<file path="src/rtl/register_q3_pkg.sv">
// Shared constants for the register_q3 holding register.
package register_q3_pkg;

    localparam int unsigned DEFAULT_DATA_WIDTH = 32;

    localparam logic [DEFAULT_DATA_WIDTH-1:0] REG_RESET_VALUE = '0;

endpackage

</file>
<file path="src/rtl/register_q3_en_dff_ar.sv">
// Enabled flop bank with asynchronous active-high reset.
module register_q3_en_dff_ar #(
    parameter int unsigned Width      = 32,
    parameter logic [Width-1:0] ResetValue = '0
) (
    input  logic             clk_i,
    input  logic             rst_i,
    input  logic             en_i,
    input  logic [Width-1:0] d_i,
    output logic [Width-1:0] q_o
);

    logic [Width-1:0] q_d, q_q;

    always_comb begin
        q_d = q_q;
        if (en_i) begin
            q_d = d_i;
        end
    end

    always_ff @(posedge clk_i or posedge rst_i) begin
        if (rst_i) begin
            q_q <= ResetValue;
        end else begin
            q_q <= q_d;
        end
    end

    assign q_o = q_q;

endmodule

</file>
<file path="src/rtl/register_q3.sv">
// Single-entry holding register with a registered, read-enabled output port.
module register_q3
    import register_q3_pkg::*;
#(
    parameter int unsigned DATA_WIDTH = DEFAULT_DATA_WIDTH
) (
    input  logic                  clk,
    input  logic                  rst,
    input  logic                  write_enable,
    input  logic                  read_enable,
    input  logic [DATA_WIDTH-1:0] write_port_1,
    output logic [DATA_WIDTH-1:0] read_port_1
);

    localparam logic [DATA_WIDTH-1:0] ResetVal = DATA_WIDTH'(REG_RESET_VALUE);

    logic [DATA_WIDTH-1:0] mem_q;

    register_q3_en_dff_ar #(
        .Width      (DATA_WIDTH),
        .ResetValue (ResetVal)
    ) u_mem (
        .clk_i (clk),
        .rst_i (rst),
        .en_i  (write_enable),
        .d_i   (write_port_1),
        .q_o   (mem_q)
    );

    // Reads sample mem_q before this edge's write lands: read-before-write, no bypass.
    register_q3_en_dff_ar #(
        .Width      (DATA_WIDTH),
        .ResetValue (ResetVal)
    ) u_rd (
        .clk_i (clk),
        .rst_i (rst),
        .en_i  (read_enable),
        .d_i   (mem_q),
        .q_o   (read_port_1)
    );

endmodule

</file>
<file path="config.mk">
export PLATFORM = asap7
export DESIGN_NAME = register_q3
export DESIGN_NICKNAME = d
export VERILOG_FILES = /design/src/rtl/register_q3_pkg.sv /design/src/rtl/register_q3_en_dff_ar.sv /design/src/rtl/register_q3.sv
export SDC_FILE = /design/constraint.sdc
export NUM_CORES = 1
export LEC_CHECK = 0
export BUFFER_PORTS_ARGS = -buffer_cell BUFx2_ASAP7_75t_R
export CORE_UTILIZATION = 54
export CORNER = WC
export CTS_BUF_LIST = BUFx4_ASAP7_75t_R
export DETAILED_ROUTE_END_ITERATION = 10
export HOLD_SLACK_MARGIN = 8.0
export PLACE_DENSITY = 0.8
export SYNTH_ARGS = -nofsm -noshare
export SYNTH_HDL_FRONTEND = slang
export SYNTH_SLANG_ARGS = --single-unit
</file>
<file path="constraint.sdc">
# times in ps, capacitances in fF
create_clock -name clk -period 585 [get_ports clk]
set_input_delay 117 -clock clk [delete_from_list [all_inputs] [get_ports clk]]
set_output_delay 117 -clock clk [all_outputs]
set_load 2 [all_outputs]
</file>
==> metrics.md, run 1 <==
| Metric | Value |
|---|---|
| Status | finished, final reports clean |
| Worst-path cell chain | INVx1, BUFx2 |
| Final TNS setup | 0 ps |
| Vias | 2430 |
| First-pass GRT wire length | 1.022 mm |
| DRC errors left | 0 |
| Post-detailed-route count of antenna-violating nets | 0 |
| Sequential share of the synthesized area | 59.60% |
| All-Layer GR Usage | 7.067% |
| Reg power frac | 50.2% |
| Drt wl/cell | 1.389 um |
| Final Max Tran Viols | 0 |
| Die area | 114.1 sq um |
| Final hold vios | 0 |
| Mapped Area | 40.71 sq um |
| Initial core utilization | 56.29% |
| Final Cell Area | 49.41 sq um |
| Final Core Density | 68.33% |
| Hold Crit Depth | 2 |
| F_max | 2807 MHz |
| M2 WL | 212 um |
| CP max-delay cell | DFFASRHQNx1 |
| Synthesis-stage register bit count | 64 |
| Final Wtd Congestion | 0.5205 |
| # rows | 31 |
| DRT Wirelength | 607 um |
| Combinational Power Share | 20.0% |
| Rel. slew slack | 21.88% |
| R2R Path Start | u_mem.q_o[2]$_DFFE_PP0P_ |
| Ant. Diodes | 0 |
| Fill count | 398 |
| Starting DRT DRC Count | 84 |
| Die width | 10.68 um |
| Startpoint Class | flop |
| Pre-Repair DR Iteration Count | 4 |
| Clk slew on worst S/H paths | 32 ps |
| Post_cts resized | 0 |
| Total gr overflow | 0 |
| Clock Root Buffer | BUFx4 |
| Critical Path Max Stage Delay | 88 ps |
| M3 wire len | 286 um |
| Max layer used | M5 |
| Syn Area/Cell | 0.1696 sq um |
| H-tree level count | 3 |
| Ys Warns | 1 |
| Min-Delay Endpoint | u_mem.q_o[30]$_DFFE_PP0P_ |
| Area after DPL | 47.97 sq um |
| Buffers on Ports | 67 |
| Nets | 406 |
| Measured slew at the worst slew-check pin | 250.0 ps |
| R2R Path End | u_mem.q_o[2]$_DFFE_PP0P_ |
| Largest net degree at the start of global routing | 65 |
| Worst reg-to-reg setup slack | 378 ps |
| CP arrival | 239 ps |
| Async set or reset register ratio after synthesis | 100.0% |
| Area grow syn2layout | 21.38% |
| Final HPWL DP | 447.2 um |
| Unique masters post-synth | 10 |
| Sw Ratio | 29.30% |
| Ports | 68 |
| Total internal power | 0.1486 mW |
| RSZ-0062 raised after global routing | false |
| Total clock sinks | 64 |
| M4 Wirelength | 63 um |
| Critical hold path startpoint | write_port_1[30] |
| Core ar. | 72.32 sq um |
| Leak | 398.8 nW |
| Layout cell share with drive strength beyond 1 | 41.60% |
| Total CTS buffers | 9 |
| Final Setup Violations | 0 |
| Clock share of power | 29.7% |
| Worst Path Max Fanout | 2 |
| Worst reg2reg path depth | 2 |
| Max Cap Viol | 0 |
| Post CTS Setup Buffer Count | 0 |
| Hold buffers post-CTS | 0 |
| Post-synth top area cell | DFFASRHQNx1 |
| Post-synthesis cell count | 240 |
| Vias in the first global route | 2311 |
| Area contributors post-synth | DFFASRHQNx1, OA21x2, NAND2x1 |
| Crit Path Category | flop to primary output |
| TritonCTS clock tree | built |
| Max Buffers Root-to-Sink | 2 |
| Drt via density | 5.561 |
| Predominant post-synthesis flop cell | DFFASRHQNx1 |
| IR drop worst, VDD | 1139 uV |
| Hold slack | 59.42 ps |
| Layout Skew | 6.089 ps |
| Most instantiated cells after synthesis | DFFASRHQNx1, OA21x2, NAND2x1 |
| Sw power | 0.06172 mW |
| Tcrit/Tclk final | 60.90% |
| Yosys top cell area share | 59.60% |
| Min Tclk post-route | 356.3 ps |
| PwrDens | 4264 nW/um^2 |
| Setup crit end kind | primary output |
| Hold Crit Class | input pin to flop |
| Die Ht | 10.68 um |
| Clk Latency, worst-skew pair | 87 ps |
| Worst EP required | 468 ps |
-- layout make-up --
| cell class | count | area (sq um) | area share, % |
|---|---|---|---|
| flip-flops and latches | 64 | 24.26 | 49.10 |
| clock inverters | 5 | 0.3208 | 0.6492 |
| inverters | 34 | 1.560 | 3.157 |
| well taps | 62 | 1.808 | 3.659 |
| clock buffers | 11 | 1.123 | 2.272 |
| tie cells | 64 | 2.799 | 5.665 |
| multi-input cells | 128 | 12.42 | 25.14 |
| repair buffers | 69 | 5.118 | 10.36 |
-- power by group through the flow --
stage / registers (mW) / clock network [mW] / logic (mW)
finish: 0.106 / 0.0626 / 0.0422
global route: 0.106 / 0.0670 / 0.0448
CTS: 0.106 / 0.0631 / 0.0426
detailed placement: 0.108 / 0 / 0.0424
global placement: 0.108 / 0 / 0.0420
floorplan: 0.108 / 0 / 0.0336
-- placed cells by master, fill, tap and decap left out, drive strengths merged --
cell       netlist  layout
BUF             13      80
OA21            64      64
DFFASRHQN       64      64
TIEHI            1      64
NAND2           64      64
INV             34      39
-- cell families after synthesis --
kind of cell	count (synthesis)	share of synthesized area, %
compound gates	64	16.05
flops	64	59.60
simple gates	64	14.47
buf+inv	47	9.778
other cells	1	0.1074
-- routing by layer --
metal	GRT usage, %	vias to the layer above
M5	4.164	0
M4	2.813	48
M6	0	0
M7	0	-
M3	13.18	127
M2	15.01	1320
M1	-	935
-- per-stage QoR --
step	std cells	power, mW	setup slack, ps
after global placement	421	0.1499	218.0
after global routing	437	0.2182	213.8
after floorplan	303	0.1413	178.2
after CTS	437	0.2115	225.8
final	437	0.2107	228.7
after detailed placement	421	0.1506	214.2
-- registers in the layout, indices dropped and copies added, names as in the netlist --
register / flops
u_mem.q_o: 32
u_rd.q_o: 32
-- critical path: cells and delay by family (launching register included) --
family | cells | cell delay, ps
flops | 1 | 88
buf+inv | 2 | 64
-- worst max path at each step --
stage | depth (start not counted) | endpoint | start | slack, ps
6_report | 2 | read_port_1[17] | u_rd.q_o[17]$_DFFE_PP0P_ | 229
5_1_grt | 2 | read_port_1[18] | u_rd.q_o[18]$_DFFE_PP0P_ | 214
4_1_cts | 2 | read_port_1[22] | u_rd.q_o[22]$_DFFE_PP0P_ | 226
3_5_place_dp | 3 | u_rd.q_o[2]$_DFFE_PP0P_ | read_enable | 214
3_3_place_gp | 3 | u_rd.q_o[0]$_DFFE_PP0P_ | read_enable | 218
2_1_floorplan | 1 | u_mem.q_o[0]$_DFFE_PP0P_ | rst | 178
(Power assumes the default switching activity.)
==> run 2: changes to the inputs <==
ABC_AREA = 1   (was unset)
PLACE_DENSITY = 0.78   (was 0.8)
clock period = 330 ps   (was 585 ps; I/O delays follow)
==> metrics.md, run 2 <==
| Metric | Value |
|---|---|
| Status | finished, final reports clean |
| Layout Skew | 5.910 ps (-0.1797 ps) |
| Ys Warns | 1 (unchanged) |
| Yosys top cell area share | 47.34% (-12 points) |
| Startpoint Class | flop |
| Drt wl/cell | 1.335 um (-3.9%) |
| CP max-delay cell | DFFASRHQNx1 |
| F_max | 3130 MHz |
| Ant. Diodes | 0 (unchanged) |
| Buffers on Ports | 67 (unchanged) |
| Clk Latency, worst-skew pair | 89 ps (+2 ps) |
| Vias | 2873 (+18%) |
| Commonest non-fill, non-tap cell in the layout | BUFx2 |
| Worst EP required | 264 ps (-204 ps) |
| Top-count cell post-synth | NAND2x2 |
| Die Ht | 11.74 um (+9.9%) |
| TritonCTS clock tree | built |
| Post-synth top area cell | DFFASRHQNx1 |
| Starting DRT DRC Count | 57 (-32%) |
| Measured slew at the worst slew-check pin | 121.9 ps (-128.1 ps) |
| PwrDens | 6295 nW/um^2 (+48%) |
| Vias in the first global route | 2841 (+23%) |
| Hold Crit Class | input pin to async pin |
| Min Tclk post-route | 319.5 ps |
| Unique masters post-synth | 10 (unchanged) |
| Pre-Repair DR Iteration Count | 4 (unchanged) |
| # rows | 35 (+13%) |
| Sequential share of the synthesized area | 47.34% (-12 points) |
| Nets | 514 (+27%) |
| Worst path bufs/invs | 2 (unchanged) |
| Final Setup Violations | 0 (unchanged) |
| Clock Root Buffer | BUFx4 |
| Most instantiated cells after synthesis | NAND2x2, DFFASRHQNx1, NAND2x1 |
| Crit Path Category | flop to primary output |
| Core ar. | 91.34 sq um (+26%) |
| Synthesis-stage register bit count | 64 (unchanged) |
| Power Total | 0.3973 mW (+89%) |
| Die width | 11.74 um (+9.9%) |
| All-Layer GR Usage | 7.378% (+0.31 points) |
| DRT Wirelength | 738 um (+22%) |
| RSZ-0062 raised after global routing | false |
| Rel. slew slack | 61.90% (+40 points) |
| DRC errors left | 0 (unchanged) |
| Final Core Density | 69.10% (+0.77 points) |
| Fill count | 478 (+20%) |
| CP top delay family | flip-flops |
| Leak | 538.4 nW (+35%) |
| Final HPWL DP | 548.7 um (+23%) |
| Total gr overflow | 0 (unchanged) |
| Die area | 137.9 sq um (+21%) |
| IR drop worst, VDD | 1984 uV (+74%) |
| Final hold vios | 0 (unchanged) |
| Initial core utilization | 56.11% (-0.18 points) |
| CP arrival | 254 ps (+14 ps) |
| Post_cts resized | 0 (unchanged) |
| Total CTS buffers | 9 (unchanged) |
| Ports | 68 (unchanged) |
| Area grow syn2layout | 23.16% |
| Max Buffers Root-to-Sink | 2 (unchanged) |
| Critical Path Max Stage Delay | 104 ps (+16 ps) |
| Syn Area/Cell | 0.1680 sq um (-0.93%) |
| Worst Path Max Fanout | 2 (unchanged) |
| Largest net degree at the start of global routing | 33 (-49%) |
| PnR worst setup slack | 10.47 ps (-218.3 ps) |
| Max Cap Viol | 0 (unchanged) |
| Tcrit/Tclk final | 96.83% |
| Total clock sinks | 64 (unchanged) |
| Mapped Area | 51.25 sq um (+26%) |
| Commonest cells after routing, fill and taps aside | BUFx2, NAND2x2, DFFASRHQNx1, TIEHIx1, NAND2x1 |
| H-tree level count | 3 (unchanged) |
| Final TNS setup | 0 ps (unchanged) |
| Async set or reset register ratio after synthesis | 100.0% (unchanged) |
| Worst slack, placed | 52.59 ps (-161.6 ps) |
| First-pass GRT wire length | 1.292 mm (+26%) |
| Final Wtd Congestion | 0.5271 (+1.3%) |
| Post-synthesis cell count | 305 (+27%) |
| Post-detailed-route count of antenna-violating nets | 0 (unchanged) |
| Area contributors post-synth | DFFASRHQNx1, NAND2x2, OAI21x1 |
| Final Max Tran Viols | 0 (unchanged) |
| Layout cell share with drive strength beyond 1 | 51.55% (+10 points) |
| Drt via density | 5.195 (-6.6%) |
| Predominant post-synthesis flop cell | DFFASRHQNx1 |
| Worst-path cell chain | INVx3, BUFx2 |
| Clk slew on worst S/H paths | 32 ps (about the same) |
| Setup crit end kind | primary output |
## run 2: cell types whose count changed in the layout (fill, tap and decap cells not counted), moves of 2 or more
| cell | previous run | this run |
|---|---|---|
| BUFx2 | 67 | 105 |
| BUFx3 | 1 | 3 |
| BUFx5 | 0 | 2 |
| BUFx6f | 1 | 3 |
| INVx1 | 32 | 34 |
| INVx3 | 3 | 32 |
| NAND2x1 | 59 | 40 |
| NAND2x2 | 5 | 88 |
| OA21x2 | 64 | 0 |
| OAI21x1 | 0 | 32 |
## run 2: layout make-up
type                            instances  area [sq um]  area share (%)
Tie cell                               64         2.799           4.435
Multi-Input combinational cell        160         20.06           31.79
Timing Repair Buffer                  113         8.588           13.61
Sequential cell                        64         24.26           38.44
Clock buffer                           11         1.123           1.779
Tap cell                               70         2.041           3.234
Clock inverter                          5        0.3062          0.4851
Inverter                               66         3.937           6.237
## run 2: kinds of logic after synthesis
kind of cell / Yosys count / synth area share (%)
AND/OR/NAND/NOR: 128 / 31.86
buffers and inverters: 80 / 13.43
flip-flops: 64 / 47.34
AO/OA/AOI/OAI: 32 / 7.283
other: 1 / 0.08535
## run 2: path summary, 6_finish.rpt
kind	from	end	cells past startpoint	slack, ps
max in group asynchronous	rst	u_rd.q_o[11]$_DFFE_PP0P_	4	182
min	rst	u_mem.q_o[21]$_DFFE_PP0P_	3	25
min reg2reg	u_mem.q_o[13]$_DFFE_PP0P_	u_mem.q_o[13]$_DFFE_PP0P_	1	81
max reg2reg	u_mem.q_o[16]$_DFFE_PP0P_	u_rd.q_o[16]$_DFFE_PP0P_	3	125
max	u_rd.q_o[19]$_DFFE_PP0P_	read_port_1[19]	2	10
min in group clk	write_port_1[23]	u_mem.q_o[23]$_DFFE_PP0P_	4	25
## run 2: layer usage
layer	vias to the layer above	track usage [%]	share of wire, %	routed length, um
M1	1151	-	-	-
M2	1546	15.46	35	255
M3	129	15.05	52	382
M4	47	3.099	8.5	63
M5	0	2.693	5.1	38
M6	0	0	0	0
M7	-	0	0	0
## run 2: repair_timing
item                                   4_1_cts  5_1_grt
endpoints found under the hold margin       56        0
hold buffers                                33        0
setup buffers                                0        0
## run 2: stage by stage
stage	cell area [sq um]	instances	hold slack, ps
after floorplan	54.02	368	67.50
after global placement	59.28	504	81.24
after detailed placement	59.28	504	81.91
after CTS	63.12	553	23.11
after global routing	63.12	553	19.70
final	63.12	553	24.69
## run 2: where the power goes
group | total (mW) | switching, mW | internal, mW | leakage, nW
combinational | 0.110 | 0.0660 | 0.0433 | 367
clock | 0.113 | 0.0625 | 0.0501 | 22.0
sequential | 0.175 | 0.0130 | 0.162 | 149
## run 2: worst register-to-register path: stages (launching register included)
cell and delay, ps:
DFFASRHQNx1 102, INVx1 25, NAND2x1 23, NAND2x2 24
==> run 3: changes to the inputs <==
GPL_TIMING_DRIVEN = 0   (was unset)
==> metrics.md, run 3 (synthesis gave the netlist of run 2 again) <==
| Metric | Value |
|---|---|
| Fill count | 470 (-1.7%) |
| Worst slack, placed | 111.2 ps (+58.59 ps) |
| Worst reg-to-reg setup slack | 133 ps (+8 ps) |
| H-tree level count | 3 (unchanged) |
| Clock Root Buffer | BUFx4 |
| Final Max Tran Viols | 0 (unchanged) |
| Max Cap Viol | 0 (unchanged) |
| Starting DRT DRC Count | 32 (-44%) |
| Hold Crit Class | input pin to async pin |
| Vias in the first global route | 2946 (+3.7%) |
| Worst reg2reg path depth | 3 (unchanged) |
| Layout Skew | 6.407 ps (+0.4969 ps) |
| Crit Path Category | flop to primary output |
| Initial core utilization | 56.11% (unchanged) |
| Ant. Diodes | 0 (unchanged) |
| F_max | 3143 MHz (+0.44%) |
| First-pass GRT wire length | 1.292 mm (unchanged) |
| CP arrival | 252 ps (about the same) |
| Leak | 593.4 nW (+10%) |
| Die width | 11.74 um (unchanged) |
| Cells after DPL | 505 (+0.20%) |
| Status | finished, final reports clean |
| Drt wl/cell | 1.339 um (+0.31%) |
| Area after DPL | 61.45 sq um (+3.7%) |
| Worst Path Max Fanout | 2 (unchanged) |
| Post-detailed-route count of antenna-violating nets | 0 (unchanged) |
| Vias | 2878 (+0.17%) |
| Final Core Density | 71.62% (+2.5 points) |
| Commonest cells after routing, fill and taps aside | BUFx2, NAND2x2, DFFASRHQNx1, TIEHIx1, NAND2x1 |
| Final TNS setup | 0 ps (unchanged) |
| Die Ht | 11.74 um (unchanged) |
| Tcrit/Tclk final | 96.41% (-0.42 points) |
| Power Total | 0.4077 mW (+2.6%) |
| Final Cell Area | 65.42 sq um (+3.6%) |
| R2R Path End | u_rd.q_o[31]$_DFFE_PP0P_ |
| Core ar. | 91.34 sq um (unchanged) |
| Die area | 137.9 sq um (unchanged) |
| Min Tclk post-route | 318.1 ps (-1.385 ps) |
| TritonCTS clock tree | built |
| Commonest non-fill, non-tap cell in the layout | BUFx2 |
| All-Layer GR Usage | 7.316% (-0.062 points) |
| DRC errors left | 0 (unchanged) |
| DRT Wirelength | 743 um (+0.68%) |
| # rows | 35 (unchanged) |
| Setup crit end kind | primary output |
| Hold slack | 12.70 ps (-12.00 ps) |
| Final Wtd Congestion | 0.5231 (-0.76%) |
| Worst Setup SP | u_rd.q_o[17]$_DFFE_PP0P_ |
| Clk Latency, worst-skew pair | 88 ps (about the same) |
| Total gr overflow | 0 (unchanged) |
| Buffers on Ports | 65 (-3.0%) |
| Pre-Repair DR Iteration Count | 3 (-1) |
| Non-filler cells, final | 555 (+0.36%) |
| Crit path capture | read_port_1[17] |
| RSZ-0062 raised after global routing | false |
| Final HPWL DP | 563.7 um (+2.7%) |
| Final Setup Violations | 0 (unchanged) |
| Post CTS Setup Buffer Count | 0 (unchanged) |
| IR drop worst, VDD | 2065 uV (+4.1%) |
| Nets | 516 (+0.39%) |
| Startpoint Class | flop |
| Post_cts resized | 0 (unchanged) |
| Total CTS buffers | 9 (unchanged) |
| Ports | 68 (unchanged) |
| Drt via density | 5.186 (-0.19%) |
| Final hold vios | 0 (unchanged) |
| Worst EP required | 264 ps (about the same) |
| Largest net degree at the start of global routing | 30 (-9.1%) |
| Area grow syn2layout | 27.65% |
| Measured slew at the worst slew-check pin | 55.32 ps (-66.59 ps) |
| Layout cell share with drive strength beyond 1 | 51.75% (+0.20 points) |
| Clk slew on worst S/H paths | 33 ps (about the same) |
| PwrDens | 6231 nW/um^2 (-1.0%) |
| Total clock sinks | 64 (unchanged) |
| Max Buffers Root-to-Sink | 2 (unchanged) |
| Rel. slew slack | 82.71% (+21 points) |
| R2R Path Start | u_mem.q_o[31]$_DFFE_PP0P_ |
| PnR worst setup slack | 11.85 ps (+1.385 ps) |
run 3: cell count changes in the layout (fill, tap and decap cells not counted), moves of 2 or more:
cell,before,now
INVx2,4,2
BUFx2,105,99
BUFx5,2,0
BUFx6f,3,6
BUFx3,3,0
BUFx16f,0,2
BUFx12f,0,8
run 3: worst min path at each step:
stage | start | end | cells past startpoint | slack [ps]
2_1_floorplan | write_port_1[0] | u_mem.q_o[0]$_DFFE_PP0P_ | 2 | 68
3_3_place_gp | u_mem.q_o[12]$_DFFE_PP0P_ | u_mem.q_o[12]$_DFFE_PP0P_ | 1 | 81
3_5_place_dp | u_mem.q_o[10]$_DFFE_PP0P_ | u_mem.q_o[10]$_DFFE_PP0P_ | 1 | 82
4_1_cts | rst | u_mem.q_o[22]$_DFFE_PP0P_ | 3 | 10
5_1_grt | write_enable | u_mem.q_o[24]$_DFFE_PP0P_ | 3 | 9
6_report | rst | u_mem.q_o[23]$_DFFE_PP0P_ | 3 | 13
run 3: area by class of cell:
type / count / area [sq um] / area share [%]
well taps: 70 / 2.041 / 3.120
clock inverters: 4 / 0.2624 / 0.4012
clock buffers: 12 / 1.225 / 1.872
repair buffers: 101 / 7.859 / 12.01
multi-input cells: 160 / 20.06 / 30.67
tie cells: 64 / 2.799 / 4.279
inverters: 66 / 3.937 / 6.017
flip-flops and latches: 64 / 24.26 / 37.08
plain buffers: 14 / 2.974 / 4.546
run 3: where the power goes:
group          switching, mW  total, mW  internal [mW]
registers             0.0130      0.175          0.162
clock network         0.0619      0.116         0.0540
logic                 0.0670      0.117         0.0492
run 3: timing repair:
action,in CTS,in global routing
hold buffers,34,0
setup endpoints to repair,0,0
endpoints found under the hold margin,43,0
run 3: routing by layer:
layer / vias up / wire length (um) / track usage [%]
M7: - / 0 / 0
M6: 0 / 0 / 0
M5: 0 / 38 / 3.056
M4: 48 / 63 / 2.719
M3: 134 / 385 / 15.50
M2: 1541 / 256 / 14.58
M1: 1155 / - / -
run 3: worst max-delay path, stage by stage (launching register included):
cell and delay, ps:
DFFASRHQNx1 105, INVx3 23, BUFx2 35
